===== src/rtl/phase_sequencer.sv =====
// Master phase sequencer: 16-state Johnson phase bus, derived CPU/CRTC clocks,
// and an HSYNC-retimed screen mode with a delayed MODE_SYNC strobe.
module phase_sequencer #(
  parameter int unsigned READY_FIRST = 12,
  parameter int unsigned READY_LAST  = 15
) (
  input  logic       CLK_n,
  input  logic       RESET,
  input  logic       MODE_WR,
  input  logic [1:0] MODE_IN,
  input  logic       HSYNC,
  output logic [7:0] S,
  output logic [3:0] PHASE,
  output logic       PHI_n,
  output logic       READY,
  output logic       CCLK,
  output logic [1:0] MODE,
  output logic       MODE_SYNC
);

  logic [7:0] s_q, s_d;
  logic       phi_n_q, phi_n_d;
  logic       ready_q, ready_d;
  logic       cclk_q, cclk_d;
  logic [1:0] pending_q, pending_d;
  logic [1:0] mode_q, mode_d;
  logic       hsync_q, hsync_d;
  logic       edge_seen_q, edge_seen_d;
  logic       mode_sync_q, mode_sync_d;

  logic [3:0] phase_cur;
  logic [3:0] phase_nxt;
  logic       legal;
  logic       hsync_rise;

  function automatic logic [3:0] phase_of(input logic [7:0] code);
    logic [3:0] ones;
    ones = '0;
    for (int i = 0; i < 8; i++) begin
      ones = ones + {3'b000, code[i]};
    end
    if (code[7]) phase_of = 4'd8 + (4'd8 - ones);
    else         phase_of = ones;
  endfunction

  // Canonical Johnson code for a phase index; any other S value is illegal.
  function automatic logic [7:0] code_of(input logic [3:0] k);
    if (k[3]) code_of = 8'hFF << k[2:0];
    else      code_of = 8'hFF >> (4'd8 - k);
  endfunction

  always_comb begin
    phase_cur = phase_of(s_q);
    legal     = (s_q == code_of(phase_cur));
    s_d       = 8'h00;
    phase_nxt = 4'd0;
    if (legal) begin
      s_d       = {s_q[6:0], ~s_q[7]};
      phase_nxt = phase_cur + 4'd1;
    end
    phi_n_d = ~phase_nxt[1];
    ready_d = ({28'd0, phase_nxt} >= READY_FIRST) && ({28'd0, phase_nxt} <= READY_LAST);
    cclk_d  = s_d[7];
  end

  // Mode uses the pending value from before any write in the same cycle.
  always_comb begin
    hsync_rise  = HSYNC & ~hsync_q;
    hsync_d     = HSYNC;
    pending_d   = MODE_WR ? MODE_IN : pending_q;
    mode_d      = hsync_rise ? pending_q : mode_q;
    edge_seen_d = hsync_rise;
    mode_sync_d = edge_seen_q;
  end

  always_ff @(posedge CLK_n) begin
    if (RESET) begin
      s_q         <= 8'h00;
      phi_n_q     <= 1'b1;
      ready_q     <= 1'b0;
      cclk_q      <= 1'b0;
      pending_q   <= 2'b00;
      mode_q      <= 2'b00;
      hsync_q     <= 1'b0;
      edge_seen_q <= 1'b0;
      mode_sync_q <= 1'b0;
    end else begin
      s_q         <= s_d;
      phi_n_q     <= phi_n_d;
      ready_q     <= ready_d;
      cclk_q      <= cclk_d;
      pending_q   <= pending_d;
      mode_q      <= mode_d;
      hsync_q     <= hsync_d;
      edge_seen_q <= edge_seen_d;
      mode_sync_q <= mode_sync_d;
    end
  end

  assign S         = s_q;
  assign PHASE     = phase_cur;
  assign PHI_n     = phi_n_q;
  assign READY     = ready_q;
  assign CCLK      = cclk_q;
  assign MODE      = mode_q;
  assign MODE_SYNC = mode_sync_q;

endmodule

===== config.mk =====
export PLATFORM = ihp-sg13g2
export DESIGN_NAME = phase_sequencer
export DESIGN_NICKNAME = d
export VERILOG_FILES = /design/src/rtl/phase_sequencer.sv
export SDC_FILE = /design/constraint.sdc
export NUM_CORES = 1
export LEC_CHECK = 0
export BUFFER_PORTS_ARGS = -buffer_cell sg13g2_buf_2
export CAP_MARGIN = 20
export CELL_PAD_IN_SITES_DETAIL_PLACEMENT = 1
export CELL_PAD_IN_SITES_GLOBAL_PLACEMENT = 2
export CORE_MARGIN = 20
export CORE_UTILIZATION = 33
export DETAILED_ROUTE_END_ITERATION = 8
export GPL_TIMING_DRIVEN = 0
export PLACE_DENSITY = 0.89
export SLEW_MARGIN = 20
export SYNTH_ARGS = -nofsm -noshare
export SYNTH_HDL_FRONTEND = slang
export SYNTH_SLANG_ARGS = --single-unit

===== constraint.sdc =====
create_clock -name CLK_n -period 1.5 [get_ports CLK_n]
set_input_delay 0.075 -clock CLK_n [delete_from_list [all_inputs] [get_ports CLK_n]]
set_output_delay 0.075 -clock CLK_n [all_outputs]
set_load 0.01 [all_outputs]

* Yosys cells after proc, flatten, opt, wreduce, memory -nomap -nowiden
Cells that the tools add are included.
Word-level totals: flip-flop bits (word level) 17, input bits 6, output and inout bits 18, word-level logic and storage cells 33
Cells by class: $add $sub $neg 11, order comparisons 1, eq/ne operators 1, shifts and indexed selects 2, multiplexer cells 3, bitwise logic cells 5, reductions and logical operators 1
Operator list (number):
- 4-bit by 1-bit adder with 4-bit output | 4
- 8-bit == test | 1
- 4-bit two-way mux | 2
- 8-bit two-way mux | 1
- 8-bit by 3-bit << shifter with 8-bit output, first input constant | 1
- 8-bit by 4-bit right shift with 8-bit output, first input constant | 1
- 4-bit subtractor, first input constant | 2
- 3-bit by 1-bit adder with 4-bit output | 1
- 4-bit by 1-bit adder with 4-bit output, second input constant | 1
- 4-bit adder, first input constant | 1
- 4-bit >= comparator, second input constant | 1
- 1-bit NOT | 4
- 2-bit by 1-bit adder with 3-bit output | 1
- 1-bit by 1-bit adder with 2-bit output | 1
- 2-bit OR reduction | 1
- 1-bit bitwise AND | 1

* Depth between registers and ports, before layout
Gate-level depths: netlist (run 1).
depth in word-level cells 16, depth in mapped cells 10, gate-level depth less buffers 7

* Least setup slack after synthesis (run 1)
Ideal clock, no wire load.
kind flip-flop to flip-flop, start point register s_q[3] (netlist: S[3]), end point register ready_q (netlist: READY), library setup time 0.128 ns, data arrival time 1.641 ns, required time 1.372 ns, path slack -0.269 ns, stages on the path, launching flop included 10, path buffers 2, clock period less this slack 1.769 ns, path through dfrbpq_1 buf_4 xor2_1 xnor2_1 mux2_2 a221oi_1 nand4_1 or4_1 buf_4 nor3_2
Between the ends: word-level cells in the longest chain between the ends 14, elaborated cells on any way between the ends 16, those cells by class 9 x add/sub; 1 x order compare; 1 x eq/ne; 2 x shift; 3 x mux
RTL lines:
- start: declaration | line 21 | logic [7:0] s_q, s_d;
- start signal: assignment | line 78 | s_q <= 8'h00;
- start signal: assignment | line 88 | s_q <= s_d;
- 3-bit by 1-bit adder with 4-bit output | line 40 | ones = ones + {3'b000, code[i]};
- 4-bit by 1-bit adder with 4-bit output (4 in series) | line 40
- 4-bit subtractor | line 42 | if (code[7]) phase_of = 4'd8 + (4'd8 - ones);
- 4-bit adder | line 42
- 4-bit two-way mux | line 42
- 4-bit subtractor | line 49 | else code_of = 8'hFF >> (4'd8 - k);
- 8-bit by 4-bit right shift with 8-bit output | line 49
- 8-bit two-way mux | line 48 | if (k[3]) code_of = 8'hFF << k[2:0];
- 8-bit == test | line 54 | legal = (s_q == code_of(phase_cur));
- 4-bit two-way mux (*) | line 57 | if (legal) begin
- 4-bit >= comparator (*) | line 62 | ready_d = ({28'd0, phase_nxt} >= READY_FIRST) && ({28'd0, phase_nxt} <= READY_LAST);
- end signal: assignment | line 90 | ready_q <= ready_d;
- end: declaration | line 23 | logic ready_q, ready_d;
Mark *: on every way between the ends. The rest lies on a longest branch, timed or not. A chain may end at the register's enable or synchronous reset.

* Worst setup path in the final report (run 1)
start point register s_q[3] (netlist: S[3]), end point register s_q[4] (netlist: S[4])
Between the ends: word-level cells in the longest chain between the ends 14, elaborated cells on any way between the ends 15, those cells by class 8 x add/sub; 1 x eq/ne; 2 x shift; 2 x mux; 1 x bitwise; 1 x reduce/logical
RTL lines (line):
- 3-bit by 1-bit adder with 4-bit output | 40
- 4-bit by 1-bit adder with 4-bit output (4 in series) | 40
- 4-bit subtractor | 42
- 4-bit adder | 42
- 4-bit two-way mux | 42
- 4-bit subtractor | 49
- 8-bit by 4-bit right shift with 8-bit output | 49
- 8-bit two-way mux | 48
- 8-bit == test | 54
- 1-bit NOT (no line)
- 2-bit OR reduction (no line)
Parallel ways exist; a longest one is shown, timed or not.

==> results of run 1 <==
[state kept, by name (all words and copies together), names as in the netlist]
signal       cells
hsync_q          1
PHI_n            1
READY            1
CCLK             1
S                7
MODE             2
pending_q        2
MODE_SYNC        1
edge_seen_q      1
[cell type report]
class / count / area, sq um
fillers: 607 / 4350
multi-input cells: 162 / 1730
flip-flops and latches: 17 / 840
repair buffers: 64 / 579
plain buffers: 14 / 129
tie cells: 17 / 123
clock buffers: 5 / 72.6
inverters: 9 / 52.6
clock inverters: 3 / 16.3
[worst reg2reg max path, stage by stage, from the launching register on]
cell and delay, ns:
dfrbpq_2 0.22, xor2_1 0.15, xnor2_1 0.14, buf_8 0.11
mux2_2 0.20, a221oi_1 0.16, nand4_1 0.12, buf_2 0.11
or4_1 0.24, buf_8 0.10, nor3_2 0.07
[repair_timing]
| action | CTS | global route |
|---|---|---|
| setup endpoints to repair | 13 | 12 |
| resized for setup | 23 | 5 |
| setup buffers | 22 | 9 |
| pin swaps | 19 | 12 |
[path summary, 6_finish.rpt]
| check | cells past startpoint | to | from | slack, ns |
|---|---|---|---|---|
| max | 10 | S[4]$_SDFF_PP0_ | S[3]$_SDFF_PP0_ | -0.25 |
| min | 2 | MODE_SYNC$_SDFF_PP0_ | RESET | 0.06 |
| max reg2reg | 10 | S[4]$_SDFF_PP0_ | S[3]$_SDFF_PP0_ | -0.25 |
| min reg2reg | 1 | edge_seen_q$_SDFF_PP0_ | hsync_q$_SDFF_PP0_ | 0.26 |
[layer usage]
| layer | wire [um] | vias up |
|---|---|---|
| Metal2 | 3770 | 784 |
| Metal1 | - | 883 |
| Metal3 | 3010 | 46 |
| Metal5 | 0 | - |
| Metal4 | 222 | 0 |
[placed cells by master (no fill, tap or decap), types with 5 or more instances in the layout]
cell,count
inv_1,10
nand3_1,10
dfrbpq_1,13
nor3_2,6
and2_1,6
tiehi,17
nand4_1,5
o21ai_1,17
buf_2,34
buf_4,7
buf_1,38
nand2b_1,8
xnor2_1,11
a21oi_1,13
nand2_1,19
a221oi_1,6
nor2_1,16
[kinds of logic after synthesis]
family | count (synthesis) | synth area share
buf+inv | 26 | 0.0756
simple gates | 98 | 0.339
xor+xnor | 13 | 0.0690
mux | 6 | 0.0405
flops | 17 | 0.304
other cells | 1 | 0.00265
compound gates | 45 | 0.169
[metrics by stage]
| step | util | worst slack, ns |
|---|---|---|
| 2_1_floorplan | - | -0.184 |
| 3_3_place_gp | 0.390 | -0.426 |
| 3_5_place_dp | 0.399 | -0.573 |
| 4_1_cts | 0.438 | -0.237 |
| 5_1_grt | 0.449 | -0.354 |
| 6_report | 0.449 | -0.249 |
[report_power, final]
group | internal (mW) | switching (mW)
combinational | 0.594 | 0.644
sequential | 0.690 | 0.0258
clock | 0.128 | 0.113
==> flow_metrics.py, run 1 <==
metrics = {
    "placed_design": {
        "dp_hpwl_um": 5350,
        "place_congestion": 0.482,
        "place_inst": 255,
        "post_dp_cell_area_sq_um": 3150,
        "io_buffers": 23,
    },
    "setup_path": {
        "slowest_stage": "or4_1",
        "critPathMostFrequentCell": "buf_8",
        "path_class": "reg -> reg",
        "cp-end-kind": "flop",
        "path_max_fanout": 6,
        "cp.required_ns": 1.56,
        "crit_family": "simple AND/OR/NAND/NOR gates",
        "crit_arrival_ns": 1.81,
        "critPathLaunchType": "flop",
        "cp_num_buf_inv": 3,
        "slowest_delay_ns": 0.24,
        "critical_path.cell_chain": "xor2_1 > xnor2_1 > buf_8 > mux2_2 > a221oi_1 > nand4_1 > buf_2 > or4_1 > buf_8 > nor3_2",
    },
    "die": {
        "die_x_um": 131,
        "die_h_um": 131,
        "dieArea_sq_um": 17200,
        "tap-cell-count": 0,
        "io_pins": 24,
        "rows": 23,
        "initial_utilization": 0.347,
        "core_sq_um": 7890,
    },
    "cts": {
        "numCtsBuffers": 5,
        "cts-root-buf": "buf_4",
        "htreeDepth": 2,
        "clkTransAtPathRegs_ns": 0.04,
        "clk_path_buf_depth": 2,
        "ctsHoldBuffers": 0,
        "cts_tree": "built",
        "cts.sinks": 17,
        "insertion_delay_ns": 0.18,
    },
    "timing": {
        "drv_fanout": 0,
        "worstMarginPinSlew_ns": 0.247,
        "setup_tns_ns": -2.65,
        "whs_ns": 0.0608,
        "rsz0062_at_grt": "yes",
        "skew_ns": 0.00372,
        "fmax_mhz": 572,
        "finalHoldViolations": 0,
        "setup_viol": 12,
        "maxSlewViolCount": 0,
        "period_needed_ns": 1.75,
        "setup_slack_ns": -0.249,
        "max_slew_margin": 0.901,
        "finalCritPeriodShare": 1.17,
    },
    "grt": {
        "grtUsagemetal3": 0.0833,
        "track_usage": 0.0548,
        "metal2_usage": 0.144,
        "grt_pass1_vias": 1637,
        "grt_busiest_layer": "Metal2",
        "grt_pass1_wl_um": 10700,
        "metal4_usage": 0,
        "grt_max_degree": 9,
        "antenna_found_initial": 0,
        "grt-ovfl-total": 0,
    },
    "synth": {
        "syn_inst": 206,
        "synthFlopType": "dfrbpq_1",
        "netlist_top_cells_count": "20 x nand2_1, 17 x dfrbpq_1, 17 x nor2_1, 17 x o21ai_1, 14 x a21oi_1",
        "synth.most_common_cell": "nand2_1",
        "synthTopCellsByArea": "dfrbpq_1 30%, xnor2_1 5.8%, o21ai_1 5.6%",
        "synth_top_area_share": 0.304,
        "yosysWarningCount": 1,
        "synthDistinctLibCells": 32,
        "synth_area_sq_um": 2740,
        "synth_top_area_cell": "dfrbpq_1",
        "ys_ff_latch": 17,
        "syn_avg_cell_area_sq_um": 13.3,
        "seq_area_frac_synth": 0.304,
    },
    "cells_and_area": {
        "final_cell_area_sq_um": 3540,
        "area_delta_synth_final_pct": 29.4,
        "fin_nets": 296,
        "layout-drive-gt1-share": 0.227,
        "antennaDiodeCount": 0,
        "final_cells": 291,
    },
    "run": {
        "max-cap-violations": 0,
    },
    "power": {
        "vdd_drop_max_mv": 5.15,
        "p_leak_nw": 256,
        "power-per-cell-area_nw_per_um2": 620,
        "power.total_mw": 2.20,
    },
    "drt": {
        "drt_iter0_drc": 53,
        "ant_nets": 0,
        "wl_um": 7000,
        "drt-wirelength-per-cell_um": 24.1,
        "vias": 1713,
        "drc": 0,
        "viasPerCell": 5.89,
        "first_pass_iters": 4,
    },
    "status": {
        "status": "finished with violations",
        "failed_checks": "negative setup slack",
    },
    "worst_hold_path": {
        "hold_path_class": "in -> reg",
    },
}
No activity file was read; power rests on OpenSTA's default activity.
==> run 2, diff against run 1 <==
Settings changed: CELL_PAD_IN_SITES_DETAIL_PLACEMENT 1 to not set, CELL_PAD_IN_SITES_GLOBAL_PLACEMENT 2 to not set, CORE_MARGIN 20 to not set, CORE_UTILIZATION 33 to 50, GPL_ROUTABILITY_DRIVEN set to 0, PLACE_DENSITY 0.89 to 0.85.
==> run 2 against run 1 <==
The flow still finishes with violations (negative setup slack). First-iteration DRC count rose to 4.2 times the previous value. Sequential power grew 0.7%. Die area decreased by 31%. Non-clock buffer count grew 16. Critical endpoint is now READY$_SDFF_PP0_. Global-route usage is 2.2 points higher. Power up 3.3%. Design area is 4.0% higher. Hold slack improved by 0.0025 ns. Critical path depth unchanged. Clock-buffer cell count unchanged. Largest cell class unchanged. Combinational power rose by 4%. Sequential share of layout area decreased by 0.86 points. Critical path type unchanged.
==> flow_metrics.py, run 2 (synthesis results as in run 1) <==
metrics = {
    "status": {
        "status": "finished with violations",
        "failed_checks": "negative setup slack",
    },
    "setup_path": {
        "path_class": "reg -> reg",
        "crit_arrival_ns": 1.85,
        "r2r_start": "S[1]$_SDFF_PP0_",
        "cp_num_buf_inv": 3,
        "reg2reg_to": "READY$_SDFF_PP0_",
        "cp-end-kind": "flop",
        "critical_path.cell_chain": "xor2_1 > xnor2_1 > buf_2 > mux2_2 > a221oi_1 > nand4_1 > buf_1 > or4_1 > buf_8 > nor3_2",
        "path_max_fanout": 6,
        "r2r_cells": 10,
        "cp.required_ns": 1.57,
        "crit_family": "simple AND/OR/NAND/NOR gates",
        "rrSetupSlack_ns": -0.28,
        "slowest_stage": "or4_1",
        "slowest_delay_ns": 0.22,
        "critPathLaunchType": "flop",
    },
    "die": {
        "tap-cell-count": 0,
        "rows": 19,
        "die_h_um": 109,
        "initial_utilization": 0.519,
        "die_x_um": 109,
        "dieArea_sq_um": 11900,
        "io_pins": 24,
        "core_sq_um": 5270,
    },
    "grt": {
        "grt_pass1_wl_um": 10400,
        "grt_max_degree": 9,
        "grt_pass1_vias": 1668,
        "grt-ovfl-total": 0,
        "antenna_found_initial": 0,
        "track_usage": 0.0772,
    },
    "drt": {
        "first_pass_iters": 5,
        "drc": 0,
        "vias": 1948,
        "routed.top_layer": "Metal5",
        "wl_metal4_um": 1100,
        "wl_metal2_um": 3360,
        "route.metal3.wl_um": 2760,
        "ant_nets": 0,
        "drt-wirelength-per-cell_um": 23.7,
        "viasPerCell": 6.35,
        "wl_um": 7260,
        "drt_iter0_drc": 221,
    },
    "timing": {
        "finalCritPeriodShare": 1.19,
        "maxSlewViolCount": 0,
        "max_slew_margin": 0.884,
        "rsz0062_at_grt": "yes",
        "drv_fanout": 0,
        "skew_ns": 0.00977,
        "fmax_mhz": 562,
        "worstMarginPinSlew_ns": 0.290,
        "setup_viol": 12,
        "setup_slack_ns": -0.280,
        "finalHoldViolations": 0,
        "period_needed_ns": 1.78,
    },
    "placed_design": {
        "post_dp_cell_area_sq_um": 3150,
        "io_buffers": 23,
        "dp_hpwl_um": 4550,
    },
    "cells_and_area": {
        "antennaDiodeCount": 0,
        "regArea_sq_um": 842,
        "area_delta_synth_final_pct": 34.6,
        "largest_reg_flops": 7,
        "multi_input_area_sq_um": 1750,
        "final_common_cell": "buf_1",
        "final_cell_mix": "53 x buf_1, 34 x buf_2, 19 x nand2_1",
        "layout-drive-gt1-share": 0.228,
        "final_util": 0.698,
        "fin_nets": 312,
        "fillers": 265,
        "final_cell_area_sq_um": 3680,
    },
    "power": {
        "vdd_drop_max_mv": 8.36,
        "power-per-cell-area_nw_per_um2": 616,
        "p_leak_nw": 122,
        "power.total_mw": 2.27,
    },
    "cts": {
        "insertion_delay_ns": 0.20,
        "htreeDepth": 2,
        "numCtsBuffers": 5,
        "clk_path_buf_depth": 2,
        "cts.sinks": 17,
        "cts_tree": "built",
        "cts-root-buf": "buf_4",
        "ctsHoldBuffers": 0,
        "clkTransAtPathRegs_ns": 0.04,
    },
    "run": {
        "max-cap-violations": 0,
    },
    "worst_hold_path": {
        "hp-start": "MODE_IN[0]",
        "worstHoldEndpoint": "pending_q[0]$_SDFFE_PP0P_",
        "hold_path_depth": 3,
        "hold_path_class": "in -> reg",
    },
}
-- run 2: report_power, final --
part / switching (mW) / internal (mW) / total (mW)
Combinational: 0.687 / 0.604 / 1.29
Clock: 0.127 / 0.129 / 0.255
Sequential: 0.0291 / 0.692 / 0.721
-- run 2: worst max-delay path by stage --
stage | start | endpoint | slack [ns] | cells after the start
after global routing | S[3]$_SDFF_PP0_ | READY$_SDFF_PP0_ | -0.35 | 10
final | S[1]$_SDFF_PP0_ | READY$_SDFF_PP0_ | -0.28 | 10
after floorplan | S[1]$_SDFF_PP0_ | READY$_SDFF_PP0_ | -0.18 | 9
after global placement | S[3]$_SDFF_PP0_ | S[2]$_SDFF_PP0_ | -0.37 | 8
after CTS | S[1]$_SDFF_PP0_ | S[4]$_SDFF_PP0_ | -0.21 | 10
after detailed placement | S[6]$_SDFF_PP0_ | S[2]$_SDFF_PP0_ | -0.44 | 11
-- run 2: final cells by class --
cell class,instances,share of cell area
multi-input combinational,162,0.476
sequential,17,0.229
timing repair buffer,80,0.188
buffer,14,0.0355
tie,17,0.0335
clock buffer,5,0.0197
inverter,9,0.0148
clock inverter,3,0.00443
-- run 2: timing repair --
action                                  4_1_cts  5_1_grt
setup buffers                                28       23
pin swaps                                    16       20
cloned                                        0        0
gates resized for setup                      24       14
endpoints found under the setup margin       13       12
-- run 2: layer usage --
metal   global-route usage  vias up
Metal2               0.213      834
Metal3               0.105      190
Metal5                   0        -
Metal1                   -      912
Metal4             0.00687       12
-- run 2: worst min-delay path, cell delays in order --
cell and delay (ns):
buf_2 0.06, nand2_1 0.03, a21oi_1 0.06
-- run 2: through the flow --
step                setup TNS (ns)  instances  worst slack [ns]  hold slack (ns)
CTS                          -2.06        288            -0.213           0.0576
detailed placement           -4.65        255            -0.444            0.256
floorplan                    -1.44        222            -0.184            0.128
finish                       -2.66        307            -0.280           0.0634
global placement             -3.52        245            -0.373            0.248
global route                 -3.70        307            -0.353           0.0600
